<file path="config.mk">
export PLATFORM = ihp-sg13g2
export DESIGN_NAME = uart_tx_mmio_flat
export DESIGN_NICKNAME = d
export VERILOG_FILES = /design/src/rtl/uart_tx_mmio_if.sv /design/src/rtl/uart_tx_mmio.sv /design/src/flat_wrapper.sv
export SDC_FILE = /design/constraint.sdc
export NUM_CORES = 1
export LEC_CHECK = 0
export ABC_AREA = 1
export ABC_CLOCK_PERIOD_IN_PS = 1090
export BUFFER_PORTS_ARGS = -buffer_cell sg13g2_buf_2
export CORE_MARGIN = 25
export CORE_UTILIZATION = 52
export CTS_BUF_LIST = sg13g2_buf_8
export DETAILED_ROUTE_END_ITERATION = 8
export HOLD_SLACK_MARGIN = 0.15
export PLACE_DENSITY = 0.75
export SLEW_MARGIN = 20
export SYNTH_ARGS = -nofsm -noshare
export SYNTH_HDL_FRONTEND = slang
export SYNTH_SLANG_ARGS = --single-unit
</file>
<file path="constraint.sdc">
create_clock -name clk -period 1.09 [get_ports clk]
set_input_delay 0 -clock clk [delete_from_list [all_inputs] [get_ports clk]]
set_output_delay 0 -clock clk [all_outputs]
set_load 0.05 [all_outputs]
</file>
<file path="src/rtl/uart_tx_mmio_if.sv">
// Purpose: bus bundle between the core data port and the memory-mapped UART
//          transmitter. The core drives the write side; the UART answers with
//          combinational read data.
// Signals:
//   bdi   [31:0]  write data (only the low byte matters to the UART)
//   baddr [31:0]  byte address
//   bwr           write strobe, one access per cycle
//   bsz   [1:0]   access size (ignored by the UART)
//   bdo   [31:0]  read data, combinational
interface uart_tx_mmio_if;
  logic [31:0] bdi;
  logic [31:0] baddr;
  logic        bwr;
  logic [1:0]  bsz;
  logic [31:0] bdo;

  modport master (output bdi, output baddr, output bwr, output bsz, input bdo);
  modport slave  (input bdi, input baddr, input bwr, input bsz, output bdo);
endinterface

</file>
<file path="src/rtl/uart_tx_mmio.sv">
// Purpose: memory-mapped 8N1 UART transmitter. Byte writes to DATA are queued
//          in a small FIFO and shifted out LSB first on tx; STATUS reports
//          {ovf, busy, empty, full} and a write with bit 3 set clears ovf.
// Ports:
//   clk    clock, all state on posedge
//   rst_n  asynchronous active-low reset
//   bus    slave side of uart_tx_mmio_if (bdi, baddr, bwr, bsz in; bdo out)
//   tx     serial output, idle high, registered
//   irq    high while the FIFO is empty and the transmitter is idle
module uart_tx_mmio #(
  parameter logic [31:0] BASE         = 32'h80000000,
  parameter int          CLKS_PER_BIT = 16,
  parameter int          LOG_DEPTH    = 3
) (
  input  logic           clk,
  input  logic           rst_n,
  uart_tx_mmio_if.slave  bus,
  output logic           tx,
  output logic           irq
);

  localparam int DEPTH  = 1 << LOG_DEPTH;
  localparam int BAUD_W = (CLKS_PER_BIT > 2) ? $clog2(CLKS_PER_BIT) : 1;
  localparam logic [BAUD_W-1:0] BAUD_LAST = BAUD_W'(CLKS_PER_BIT - 1);
  localparam logic [29:0] WIN_DATA = BASE[31:2];
  localparam logic [29:0] WIN_STAT = BASE[31:2] + 30'd1;

  typedef enum logic [1:0] {
    S_IDLE,
    S_START,
    S_DATA,
    S_STOP
  } state_t;

  logic [7:0]          r_mem [DEPTH];
  logic [LOG_DEPTH:0]  r_wrPtr;
  logic [LOG_DEPTH:0]  r_rdPtr;
  logic                r_ovf;
  state_t              r_state;
  state_t              w_stateNext;
  logic [BAUD_W-1:0]   r_baudCnt;
  logic [BAUD_W-1:0]   w_baudNext;
  logic [2:0]          r_bitCnt;
  logic [2:0]          w_bitNext;
  logic [7:0]          r_shreg;
  logic [7:0]          w_shregNext;
  logic                r_tx;
  logic                w_txNext;
  logic                w_pop;
  logic                w_push;
  logic                w_empty;
  logic                w_full;
  logic                w_selData;
  logic                w_selStat;
  logic                w_bitEnd;
  logic [7:0]          w_head;
  logic                w_unused;

  assign w_selData = (bus.baddr[31:2] == WIN_DATA);
  assign w_selStat = (bus.baddr[31:2] == WIN_STAT);

  // Extra pointer bit distinguishes full from empty when the index bits match.
  assign w_empty = (r_wrPtr == r_rdPtr);
  assign w_full  = (r_wrPtr[LOG_DEPTH] != r_rdPtr[LOG_DEPTH]) &&
                   (r_wrPtr[LOG_DEPTH-1:0] == r_rdPtr[LOG_DEPTH-1:0]);
  assign w_head  = r_mem[r_rdPtr[LOG_DEPTH-1:0]];

  // Full is judged before the edge, so a write that meets a pop is still lost.
  assign w_push  = bus.bwr && w_selData && !w_full;

  assign w_bitEnd = (r_baudCnt == BAUD_LAST);

  assign bus.bdo = w_selStat ? {28'b0, r_ovf, (r_state != S_IDLE), w_empty, w_full}
                             : 32'b0;

  assign tx  = r_tx;
  assign irq = w_empty && (r_state == S_IDLE);

  assign w_unused = ^{bus.bsz, bus.bdi[31:8], bus.baddr[1:0]};

  always_ff @(posedge clk) begin
    if (w_push) begin
      r_mem[r_wrPtr[LOG_DEPTH-1:0]] <= bus.bdi[7:0];
    end
  end

  always_ff @(posedge clk or negedge rst_n) begin
    if (!rst_n) begin
      r_wrPtr <= '0;
      r_rdPtr <= '0;
      r_ovf   <= 1'b0;
    end else begin
      if (w_push) begin
        r_wrPtr <= r_wrPtr + 1'b1;
      end
      if (w_pop) begin
        r_rdPtr <= r_rdPtr + 1'b1;
      end
      if (bus.bwr && w_selData && w_full) begin
        r_ovf <= 1'b1;
      end else if (bus.bwr && w_selStat && bus.bdi[3]) begin
        r_ovf <= 1'b0;
      end
    end
  end

  always_ff @(posedge clk or negedge rst_n) begin
    if (!rst_n) begin
      r_state   <= S_IDLE;
      r_baudCnt <= '0;
      r_bitCnt  <= '0;
      r_shreg   <= '0;
      r_tx      <= 1'b1;
    end else begin
      r_state   <= w_stateNext;
      r_baudCnt <= w_baudNext;
      r_bitCnt  <= w_bitNext;
      r_shreg   <= w_shregNext;
      r_tx      <= w_txNext;
    end
  end

  // w_txNext is the line level for the cycle after the edge, so tx stays a
  // clean register output and a pop drives the start bit on the same edge.
  always_comb begin
    w_stateNext = r_state;
    w_baudNext  = r_baudCnt;
    w_bitNext   = r_bitCnt;
    w_shregNext = r_shreg;
    w_txNext    = r_tx;
    w_pop       = 1'b0;
    case (r_state)
      S_IDLE: begin
        w_txNext = 1'b1;
        if (!w_empty) begin
          w_pop       = 1'b1;
          w_shregNext = w_head;
          w_baudNext  = '0;
          w_stateNext = S_START;
          w_txNext    = 1'b0;
        end
      end
      S_START: begin
        if (w_bitEnd) begin
          w_baudNext  = '0;
          w_bitNext   = '0;
          w_stateNext = S_DATA;
          w_txNext    = r_shreg[0];
        end else begin
          w_baudNext = r_baudCnt + 1'b1;
          w_txNext   = 1'b0;
        end
      end
      S_DATA: begin
        if (w_bitEnd) begin
          w_baudNext  = '0;
          w_shregNext = {1'b0, r_shreg[7:1]};
          if (r_bitCnt == 3'd7) begin
            w_stateNext = S_STOP;
            w_txNext    = 1'b1;
          end else begin
            w_bitNext = r_bitCnt + 1'b1;
            w_txNext  = r_shreg[1];
          end
        end else begin
          w_baudNext = r_baudCnt + 1'b1;
        end
      end
      S_STOP: begin
        if (w_bitEnd) begin
          w_baudNext = '0;
          if (!w_empty) begin
            w_pop       = 1'b1;
            w_shregNext = w_head;
            w_stateNext = S_START;
            w_txNext    = 1'b0;
          end else begin
            w_stateNext = S_IDLE;
            w_txNext    = 1'b1;
          end
        end else begin
          w_baudNext = r_baudCnt + 1'b1;
          w_txNext   = 1'b1;
        end
      end
      default: begin
        w_stateNext = S_IDLE;
        w_txNext    = 1'b1;
      end
    endcase
  end

endmodule
</file>
<file path="src/flat_wrapper.sv">
// flat-port wrapper written by rule: the top's interface ports become plain ports
module uart_tx_mmio_flat 
#(
  parameter logic [31:0] BASE         = 32'h80000000,
  parameter int          CLKS_PER_BIT = 16,
  parameter int          LOG_DEPTH    = 3
)
  (clk, rst_n, tx, irq, bus_bdi, bus_baddr, bus_bwr, bus_bsz, bus_bdo);
  uart_tx_mmio_if bus_i ();
  input  logic clk;
  input  logic rst_n;
  output logic tx;
  output logic irq;
  input wire logic [$bits(bus_i.bdi)-1:0] bus_bdi;
  input wire logic [$bits(bus_i.baddr)-1:0] bus_baddr;
  input wire logic [$bits(bus_i.bwr)-1:0] bus_bwr;
  input wire logic [$bits(bus_i.bsz)-1:0] bus_bsz;
  output wire logic [$bits(bus_i.bdo)-1:0] bus_bdo;
  assign bus_i.bdi = bus_bdi;
  assign bus_i.baddr = bus_baddr;
  assign bus_i.bwr = bus_bwr;
  assign bus_i.bsz = bus_bsz;
  assign bus_bdo = bus_i.bdo;
  uart_tx_mmio #(.BASE(BASE), .CLKS_PER_BIT(CLKS_PER_BIT), .LOG_DEPTH(LOG_DEPTH)) u_core (.clk(clk), .rst_n(rst_n), .bus(bus_i), .tx(tx), .irq(irq));
endmodule
</file>
==> reports/metrics.csv, run 1 <==
metric,value,unit
outcome,"complete, but fails checks",
failing checks,"fanout limit, setup timing",
DRT iter0 DRCs,316,
Gate power share,4.2,%
Final Setup Violations,81,
Metal2 wire length,11.32,mm
clock sink count,91,
sequential share of power,66.5,%
Die Y-Extent,183.9,um
number of global-route vias before repair,4838,
reg-to-reg startpoint,u_core.r_rdPtr[1],
drt wl/cell,23.06,um
total of max-cap violations,0,
GRT Util Overall,8.157,%
Final Cell Area,12010,um^2
Initial Utilization,52.82,%
post-route antenna net violation count,0,
Via-to-Cell Ratio,5.435,
r2r endpoint,u_core.r_mem[2][3],
Sw Pwr,1.037,mW
"Hold Vio Cnt, Final",0,
CTS tree,done,
Layout Nets,953,
root buf cell,buf_8,
Tcrit/Tclk final,108.5,%
Worst-Skew Late Latency,0.23,ns
Slew @ Worst Pin,0.2574,ns
routed via count,4821,
"most common cell after layout, fill and taps aside",nand2_1,
final wirelength,20.46,mm
Die X,183.9,um
unrepaired setup endpoints after global routing,yes,
Critical Path Fanout Max,5,
Worst VDD drop,8.267,mV
Metal3 routed WL,8.293,mm
WP data required,1.18,ns
total grt overflow,0,
Inserted Diodes,0,
worst setup margin,-0.09252,ns
Worst setup endpoint,u_core.r_mem[2][3],
CTS H-tree depth,4,
CTS Buffer Depth,2,
syn avg cell area,13.77,um^2
TAP cells,0,
Clock Skew,0.004489,ns
clock slew at reported path FFs,0.03,ns
Metal4 wire length,837,um
largest net degree at the start of global routing,17,
GP Congestion,0.4855,
internal power,5.712,mW
Port Buffer Count,46,
Synth cell types,27,
power share of the clock group,29.3,%
Leak,434.6,nW
setup TNS,-4.908,ns
CP arrival,1.28,ns
Synth Register Bits,91,
router iterations before antenna repair,5,
overall power,6.750,mW
Max Clk Rate,845.6,MHz
Hold Path Class,primary input to flop,
synthesis-to-finish area growth,28.76,%
critical path endpoint category,flop,
HPWL Detailed,15.57,mm
initial antenna violation count,0,
Inserted Clock Buffers,17,
fin cells,887,
Yosys warnings,1,
register area share after synthesis,47.81,%
Cells after Synth,677,
R2R Setup Slk,-0.09,ns
switch share,15.37,%
I/O Pins,103,
post-layout min period,1.183,ns
core area,17650,um^2
type of origin of the critical path,flop,
share of post-route cells with drive strength above 1,20.07,%
FF-to-FF path depth,11,
global-route wire length before repair,31.18,mm
most frequent cells in the layout,"177 x nand2_1, 89 x nand3_1, 83 x dfrbpq_1, 64 x tiehi, 59 x buf_2",
Power per Cell Area,562.2,nW/um^2
post-placement cell count,837,
Die ar.,33820,um^2
normalized max-slew margin,89.74,%
DP Area,10660,um^2
Post-route DRC,0,
# rows,35,
max-slew violation count,0,
CP startpoint,u_core.r_rdPtr[1],
post-synthesis cell area,9324,um^2
max-fanout violation count,1,
kind of critical path,flop to flop,
==> timing repair <==
| item | CTS | global route |
|---|---|---|
| gates cloned | 0 | 0 |
| pin swaps | 30 | 15 |
| hold endpoints to repair | 74 | 6 |
| gates resized for setup | 49 | 45 |
| hold buffers | 12 | 1 |
| endpoints found under the setup margin | 75 | 91 |
| setup buffers | 14 | 8 |
==> final cells by class <==
cell class              instances  area [um^2]
multi-input cells             471         4062
clock inverters                 5        27.22
flip-flops and latches         91         4473
fillers                       851         5648
inverters                      46        274.0
tie cells                      92        667.7
repair buffers                165         2101
clock buffers                  17        401.0
==> power groups by stage <==
stage | clock (mW) | sequential (mW) | combinational (mW)
after floorplan | 0 | 4.53 | 0.176
after global placement | 0 | 4.53 | 0.237
after detailed placement | 0 | 4.53 | 0.241
after CTS | 2.01 | 4.49 | 0.267
after global routing | 2.14 | 4.48 | 0.309
final | 1.98 | 4.49 | 0.287
==> flip-flops by register name (all words and copies together), names as in the netlist <==
signal,cells
u_core.r_mem,64
u_core.r_shreg,8
u_core.r_baudCnt,4
u_core.r_rdPtr,4
u_core.r_wrPtr,4
u_core.r_bitCnt,3
u_core.r_state,2
u_core.r_ovf,1
u_core.tx,1
==> through the flow <==
| step | utilization, % | hold slack (ns) | setup WS (ns) |
|---|---|---|---|
| final | 68.01 | 0.2009 | -0.09252 |
| after global routing | 68.01 | 0.2337 | -0.1975 |
| after CTS | 66.13 | 0.001705 | -0.1366 |
| after detailed placement | 60.40 | 0.2361 | -0.2288 |
| after global placement | 60.40 | 0.2364 | -0.2211 |
| after floorplan | - | 0.09701 | -0.1024 |
==> metal layers <==
| metal | GRT usage, % | part of all wire (%) | vias to the layer above |
|---|---|---|---|
| Metal5 | 0 | 0.024 | - |
| Metal4 | 0.1200 | 4.1 | 2 |
| Metal3 | 12.35 | 41 | 152 |
| Metal2 | 21.17 | 55 | 2149 |
| Metal1 | - | - | 2518 |
==> logic make-up after synthesis <==
kind of cell    after synthesis  synth area share (%)
compound gates               59                 5.855
xor+xnor                     10                 1.557
buf+inv                     113                 9.769
flops                        91                 47.81
other cells                   2                0.1557
simple gates                402                 34.85
==> Yosys cell counts, drive strengths merged <==
library cell    n  area, um^2
and2            1       9.072
inv            46       259.5
xnor2          10       145.2
a21oi          22       199.6
nor2b           8       79.83
nor2           59       457.2
nand3b          2       25.40
dfrbpq         91        4458
nand2b         30       272.2
a22oi           6       65.09
nand3          89       807.4
nand4           6       65.32
tiehi           1       7.258
tielo           1       7.258
o21ai          31       281.2
buf            67       651.4
nor3            3       34.47
nand2         204        1499
==> worst max-delay path: stages, from the launching register on <==
cell and delay (ns):
dfrbpq_2 0.19, xnor2_1 0.11, nand2_2 0.07, nor2b_2 0.08
nand2_2 0.10, nand3_1 0.06, buf_4 0.12, inv_8 0.03
nand2_2 0.08, buf_8 0.11, nand2_2 0.05, o21ai_1 0.05
==> worst min path at each step <==
stage                  from                  end  cells past startpoint  slack [ns]
2_1_floorplan         rst_n  u_core.r_baudCnt[0]                      0         0.1
3_3_place_gp          rst_n  u_core.r_baudCnt[0]                      1        0.24
3_5_place_dp          rst_n  u_core.r_baudCnt[2]                      1        0.24
4_1_cts          bus_bdi[1]   u_core.r_mem[5][1]                      3       0.002
5_1_grt        bus_baddr[2]         u_core.r_ovf                      7        0.23
6_report       bus_baddr[2]         u_core.r_ovf                      7        0.20
(Power assumes the default switching activity.)
==> run 2, diff against run 1 <==
--- a/config.mk
+++ b/config.mk
@@ -6,14 +6,15 @@
 export NUM_CORES = 1
 export LEC_CHECK = 0
 export ABC_AREA = 1
-export ABC_CLOCK_PERIOD_IN_PS = 1090
+export ABC_CLOCK_PERIOD_IN_PS = 1500
 export BUFFER_PORTS_ARGS = -buffer_cell sg13g2_buf_2
 export CORE_MARGIN = 25
-export CORE_UTILIZATION = 52
+export CORE_UTILIZATION = 62
 export CTS_BUF_LIST = sg13g2_buf_8
 export DETAILED_ROUTE_END_ITERATION = 8
 export HOLD_SLACK_MARGIN = 0.15
-export PLACE_DENSITY = 0.75
+export PLACE_DENSITY = 0.85
+export RECOVER_POWER = 100
 export SLEW_MARGIN = 20
 export SYNTH_ARGS = -nofsm -noshare
 export SYNTH_HDL_FRONTEND = slang
==> constraint.sdc (replaced) <==
create_clock -name clk -period 1.5 [get_ports clk]
set_input_delay 0 -clock clk [delete_from_list [all_inputs] [get_ports clk]]
set_output_delay 0 -clock clk [all_outputs]
set_load 0.05 [all_outputs]
==> run 2 against run 1 <==
Compared with the run above:
- the run ends with fanout limit unresolved
- via count down 6.6%
- count of clock-buffer cells in the layout unchanged
- clock skew up 0.00076 ns
- combinational power down 31%
- clock power down 28%
- critical path type unchanged
- critical endpoint is now u_core.r_mem[3][7]
==> reports/metrics.csv, run 2 (synthesis results as in run 1) <==
metric,value,unit,change
outcome,"complete, but fails checks",,
failing checks,fanout limit,,
Leak,299.9,nW,-31%
# fillers,696,,-18%
clock sink count,91,,unchanged
GP Congestion,0.5571,,+15%
power share of the clock group,29.2,%,about the same
Post-route DRC,0,,unchanged
CTS tree,done,,
total grt overflow,0,,unchanged
R2R Setup Slk,0.08,ns,+0.17 ns
max reg flops,64,,unchanged
DRT iter0 DRCs,251,,-21%
sequential share of power,66.7,%,+0.2 points
I/O Pins,103,,unchanged
switch share,15.10,%,-0.27 points
Layout Nets,899,,-5.7%
Port Buffer Count,46,,unchanged
CTS Buffer Depth,2,,unchanged
global-route wire length before repair,29.29,mm,-6.1%
Inserted Diodes,0,,unchanged
Clock Skew,0.005252,ns,+0.0007624 ns
FF-to-FF path depth,8,,-3
number of global-route vias before repair,4547,,-6.0%
post-layout min period,1.419,ns,+0.2361 ns
Die X,172.6,um,-6.1%
type of origin of the critical path,flop,,
Power per Cell Area,453.6,nW/um^2,-19%
largest net degree at the start of global routing,17,,unchanged
overall power,4.885,mW,-28%
hold depth,8,,+1
Worst VDD drop,11.55,mV,+40%
CP arrival,1.51,ns,+0.23 ns
Via-to-Cell Ratio,5.407,,-0.52%
drt wl/cell,21.88,um,-5.1%
Die Y-Extent,172.6,um,-6.1%
Register Area,4460,um^2,-0.28%
max-fanout violation count,1,,unchanged
core area,14750,um^2,-16%
final wirelength,18.22,mm,-11%
Sw Pwr,0.7375,mW,-29%
Slew @ Worst Pin,0.4465,ns,+0.1891 ns
Gate power share,4.1,%,about the same
critical path endpoint category,flop,,
normalized max-slew margin,82.19,%,-7.5 points
internal power,4.147,mW,-27%
Tcrit/Tclk final,94.58,%,-14 points
"most common cell after layout, fill and taps aside",nand2_1,,
TAP cells,0,,unchanged
Hold Path Class,primary input to flop,,
HPWL Detailed,14.35,mm,-7.8%
Max Clk Rate,704.9,MHz,-17%
worst hold endpoint,u_core.r_ovf,,
initial antenna violation count,0,,unchanged
"Hold Vio Cnt, Final",0,,unchanged
reg-to-reg startpoint,u_core.r_wrPtr[2],,
fin cells,833,,-6.1%
multi-input logic area,3945,um^2,-2.9%
Critical Path Fanout Max,8,,+3
Initial Utilization,63.23,%,+10 points
share of post-route cells with drive strength above 1,9.964,%,-10 points
GRT Util Overall,8.751,%,+0.59 points
clock slew at reported path FFs,0.03,ns,about the same
most frequent cells in the layout,"199 x nand2_1, 90 x dfrbpq_1, 89 x nand3_1, 64 x tiehi, 53 x buf_1",,
WP data required,1.59,ns,+0.41 ns
r2r endpoint,u_core.r_mem[3][7],,
router iterations before antenna repair,4,,-1
root buf cell,buf_8,,
hold_sp,bus_baddr[9],,
Final Setup Violations,0,,-100%
post-placement cell count,794,,-5.1%
kind of critical path,flop to flop,,
synthesis-to-finish area growth,15.51,%,
Inserted Clock Buffers,17,,unchanged
CTS H-tree depth,4,,unchanged
post-route antenna net violation count,0,,unchanged
max-slew violation count,0,,unchanged
Worst-Skew Late Latency,0.23,ns,about the same
Final Util,73.03,%,+5.0 points
routed via count,4504,,-6.6%
# rows,32,,-8.6%
Die ar.,29800,um^2,-12%
worst setup margin,0.08134,ns,+0.1739 ns
pre-CTS setup slack,0.03256,ns,+0.2613 ns
total of max-cap violations,0,,unchanged
-- run 2: changes by cell type in the layout (fill, tap and decap cells not counted), moves of 6 or more --
cell	before	now
buf_8	47	17
nand2_1	177	199
nand2_2	27	5
buf_2	59	44
dfrbpq_1	83	90
dfrbpq_2	8	1
nor2_1	45	51
nor2_2	14	8
-- run 2: repair_timing --
item	in CTS	in global routing
gates resized for setup	0	2
hold endpoints to repair	72	0
hold buffers	13	0
setup buffers	0	4
endpoints found under the setup margin	0	41
-- run 2: routing by layer --
metal   global-route usage [%]  vias to the layer above  wire (um)
Metal1                       -                     2413          -
Metal2                   22.69                     1965       9518
Metal3                   13.37                      126       7778
Metal4                       0                        0        927
Metal5                       0                        -          0
-- run 2: worst max path at each step --
stage	end	startpoint	depth (start not counted)	slack, ns
floorplan	u_core.tx	u_core.r_wrPtr[1]	9	0.16
global placement	u_core.r_mem[4][0]	u_core.r_rdPtr[2]	8	0.11
detailed placement	u_core.r_mem[7][4]	u_core.r_rdPtr[2]	8	0.03
CTS	u_core.r_mem[7][4]	u_core.r_rdPtr[2]	8	0.01
global route	u_core.r_mem[4][4]	u_core.r_wrPtr[2]	8	-0.04
finish	u_core.r_mem[3][7]	u_core.r_wrPtr[2]	8	0.08
-- run 2: per-stage QoR --
stage | setup TNS (ns) | instance area [um^2] | hold slack, ns
after floorplan | 0 | 9977 | 0.09701
after global placement | 0 | 10100 | 0.2390
after detailed placement | 0 | 10100 | 0.2388
after CTS | 0 | 10740 | 0.1717
after global routing | -0.2613 | 10770 | 0.1866
final | 0 | 10770 | 0.1879
-- run 2: power groups by stage --
stage                     logic (mW)  registers [mW]  clock network [mW]
after detailed placement       0.173            3.29                   0
final                          0.199            3.26                1.43
after global placement         0.170            3.29                   0
after floorplan                0.128            3.29                   0
after CTS                      0.192            3.26                1.45
after global routing           0.219            3.26                1.55
-- run 2: layout make-up --
type / count / share of cell area [%]
timing repair buffer: 111 / 9.383
tie: 92 / 6.199
inverter: 46 / 2.409
clock buffer: 17 / 3.723
sequential: 91 / 41.41
multi-input combinational: 471 / 36.62
clock inverter: 5 / 0.2527
-- run 2: critical path, stage by stage, from the launching register on --
cell,delay [ns]
dfrbpq_1,0.24
xnor2_1,0.13
nor2b_2,0.10
nand2_2,0.07
nand3_1,0.25
inv_4,0.08
nand2_2,0.15
buf_2,0.16
o21ai_1,0.10
==> run 3, diff against run 2 <==
--- a/config.mk
+++ b/config.mk
@@ -8,12 +8,14 @@
 export ABC_AREA = 1
 export ABC_CLOCK_PERIOD_IN_PS = 1500
 export BUFFER_PORTS_ARGS = -buffer_cell sg13g2_buf_2
+export CELL_PAD_IN_SITES_DETAIL_PLACEMENT = 1
+export CELL_PAD_IN_SITES_GLOBAL_PLACEMENT = 2
 export CORE_MARGIN = 25
-export CORE_UTILIZATION = 62
+export CORE_UTILIZATION = 39
 export CTS_BUF_LIST = sg13g2_buf_8
 export DETAILED_ROUTE_END_ITERATION = 8
 export HOLD_SLACK_MARGIN = 0.15
-export PLACE_DENSITY = 0.85
+export PLACE_DENSITY = 0.86
 export RECOVER_POWER = 100
 export SLEW_MARGIN = 20
 export SYNTH_ARGS = -nofsm -noshare
==> run 3 against run 2 <==
Compared with the run above:
- the flow still finishes with violations (fanout limit)
- largest cell class unchanged
- global-route usage shrank 1.7 points
- sequential cell count did not move
- wire length rose by 16%
- setup slack improved by 0.027 ns
- sequential share of layout area down 0.16 points
- cell count decreased by 0.12%
- non-clock buffer count down 1
- combinational power up 4%
- critical path depth down 1
- critical path type is now primary input to flop
- maximum frequency increased by 1.9%
- count of clock-buffer cells in the layout stayed put
==> reports/metrics.csv, run 3 (synthesis results as in run 1) <==
metric,value,unit,change
max-slew violation count,0,,unchanged
critical path endpoint category,flop,,
max-fanout violation count,1,,unchanged
Worst-Skew Late Latency,0.23,ns,about the same
Critical Path Fanout Max,8,,unchanged
GP Congestion,0.6265,,+12%
fin cells,832,,-0.12%
top sig layer,Metal4,,
router iterations before antenna repair,4,,unchanged
# rows,40,,+25%
CTS H-tree depth,4,,unchanged
Sw Pwr,0.7766,mW,+5.3%
Power per Cell Area,455.4,nW/um^2,+0.40%
global-route wire length before repair,33.11,mm,+13%
DRT iter0 DRCs,173,,-31%
unrepaired setup endpoints after global routing,no,,
root buf cell,buf_8,,
drt wl/cell,25.45,um,+16%
initial antenna violation count,0,,unchanged
Metal4 wire length,546,um,-41%
CTS Buffer Depth,2,,unchanged
overall power,4.925,mW,+0.82%
"most common cell after layout, fill and taps aside",nand2_1,,
CTS tree,done,,
Post-route DRC,0,,unchanged
Die ar.,41870,um^2,+40%
Tcrit/Tclk final,92.80,%,-1.8 points
synthesis-to-finish area growth,15.99,%,
Inserted Diodes,0,,unchanged
Metal3 routed WL,9.526,mm,+22%
Worst VDD drop,9.792,mV,-15%
Initial Utilization,40.02,%,-23 points
Inserted Clock Buffers,17,,unchanged
I/O Pins,103,,unchanged
post-route antenna net violation count,0,,unchanged
Clock Skew,0.004450,ns,-0.0008015 ns
type of origin of the critical path,primary input,,
sequential share of power,66.2,%,-0.5 points
clock sink count,91,,unchanged
# fillers,1726,,+150%
max reg flops,64,,unchanged
WP data required,1.62,ns,+0.03 ns
Max Clk Rate,718.4,MHz,+1.9%
number of global-route vias before repair,4862,,+6.9%
Die X,204.6,um,+19%
total of max-cap violations,0,,unchanged
kind of critical path,primary input to flop,,
Port Buffer Count,46,,unchanged
failing checks,fanout limit,,
outcome,"complete, but fails checks",,
Leak,737.0,nW,+150%
Slew @ Worst Pin,0.4675,ns,+0.02097 ns
Die Y-Extent,204.6,um,+19%
routed via count,4566,,+1.4%
final wirelength,21.17,mm,+16%
CP arrival,1.51,ns,about the same
normalized max-slew margin,81.36,%,-0.84 points
Layout Nets,898,,-0.11%
switch share,15.77,%,+0.67 points
HPWL Detailed,16.57,mm,+15%
"Hold Vio Cnt, Final",0,,unchanged
most frequent cells in the layout,"198 x nand2_1, 89 x nand3_1, 89 x dfrbpq_1, 64 x tiehi, 52 x nor2_1",,
Gate power share,4.2,%,about the same
setup TNS,0,ns,unchanged
Metal2 wire length,11.10,mm,+17%
TAP cells,0,,unchanged
Final Setup Violations,0,,unchanged
share of post-route cells with drive strength above 1,10.58,%,+0.61 points
total grt overflow,0,,unchanged
Via-to-Cell Ratio,5.488,,+1.5%
power share of the clock group,29.6,%,+0.4 points
post-placement cell count,792,,-0.25%
GRT Util Overall,7.024,%,-1.7 points
largest net degree at the start of global routing,17,,unchanged
post-layout min period,1.392,ns,-0.02670 ns
internal power,4.148,mW,about the same
Hold Path Class,primary input to flop,,
clock slew at reported path FFs,0.03,ns,about the same
core area,23300,um^2,+58%
## run 3: changes by cell type in the layout (fill, tap and decap cells not counted), sizes merged
cell  delta
buf      -1
## run 3: worst paths after layout
path | startpoint | endpoint | slack, ns | cells after the start
max reg2reg | u_core.r_wrPtr[1] | u_core.r_mem[3][4] | 0.12 | 11
min in group asynchronous | rst_n | u_core.r_ovf | 0.49 | 2
max in group asynchronous | rst_n | u_core.r_shreg[5] | 0.73 | 3
max | bus_bdi[3] | u_core.r_ovf | 0.11 | 7
min | bus_baddr[22] | u_core.r_ovf | 0.17 | 8
min reg2reg | u_core.r_bitCnt[1] | u_core.r_bitCnt[1] | 0.28 | 2
## run 3: metrics by stage
| stage | utilization, % | cell area, um^2 | setup slack, ns | hold WS, ns |
|---|---|---|---|---|
| global placement | 43.46 | 10120 | 0.1358 | 0.2426 |
| CTS | 46.21 | 10760 | 0.03251 | 0.1518 |
| finish | 46.43 | 10820 | 0.1080 | 0.1661 |
| global route | 46.43 | 10820 | 0.0009308 | 0.1843 |
| floorplan | - | 9977 | 0.1642 | 0.09701 |
| detailed placement | 43.46 | 10120 | 0.06757 | 0.2461 |
## run 3: what timing repair did
action	in CTS	in global routing
hold endpoints to repair	72	0
setup buffers	0	5
resized for setup	0	6
endpoints found under the setup margin	0	46
hold buffers	13	0
## run 3: power by group through the flow
stage          Combinational, mW  Sequential, mW  Clock [mW]
2_1_floorplan              0.128            3.29           0
3_3_place_gp               0.176            3.29           0
3_5_place_dp               0.180            3.29           0
4_1_cts                    0.199            3.26        1.50
5_1_grt                    0.227            3.26        1.59
6_report                   0.207            3.26        1.46
## run 3: metal layers
layer,up-vias,GRT usage (%)
Metal5,-,0
Metal4,0,0
Metal3,67,11.14
Metal2,2087,17.64
Metal1,2412,-
## run 3: critical path: stages
cell	delay [ns]
dlygate4sd3_1	0.35
buf_2	0.16
nand2_1	0.08
dlygate4sd3_1	0.38
o21ai_1	0.10
dlygate4sd3_1	0.40
nand2_1	0.04
## run 3: final cells by class
type,instances,area [um^2],area share (%)
Timing Repair Buffer,110,1058,9.780
Sequential cell,91,4462,41.25
Tie cell,92,667.7,6.173
Clock buffer,17,401.0,3.707
Inverter,46,259.5,2.399
Multi-Input combinational cell,471,3941,36.44
Clock inverter,5,27.22,0.2516
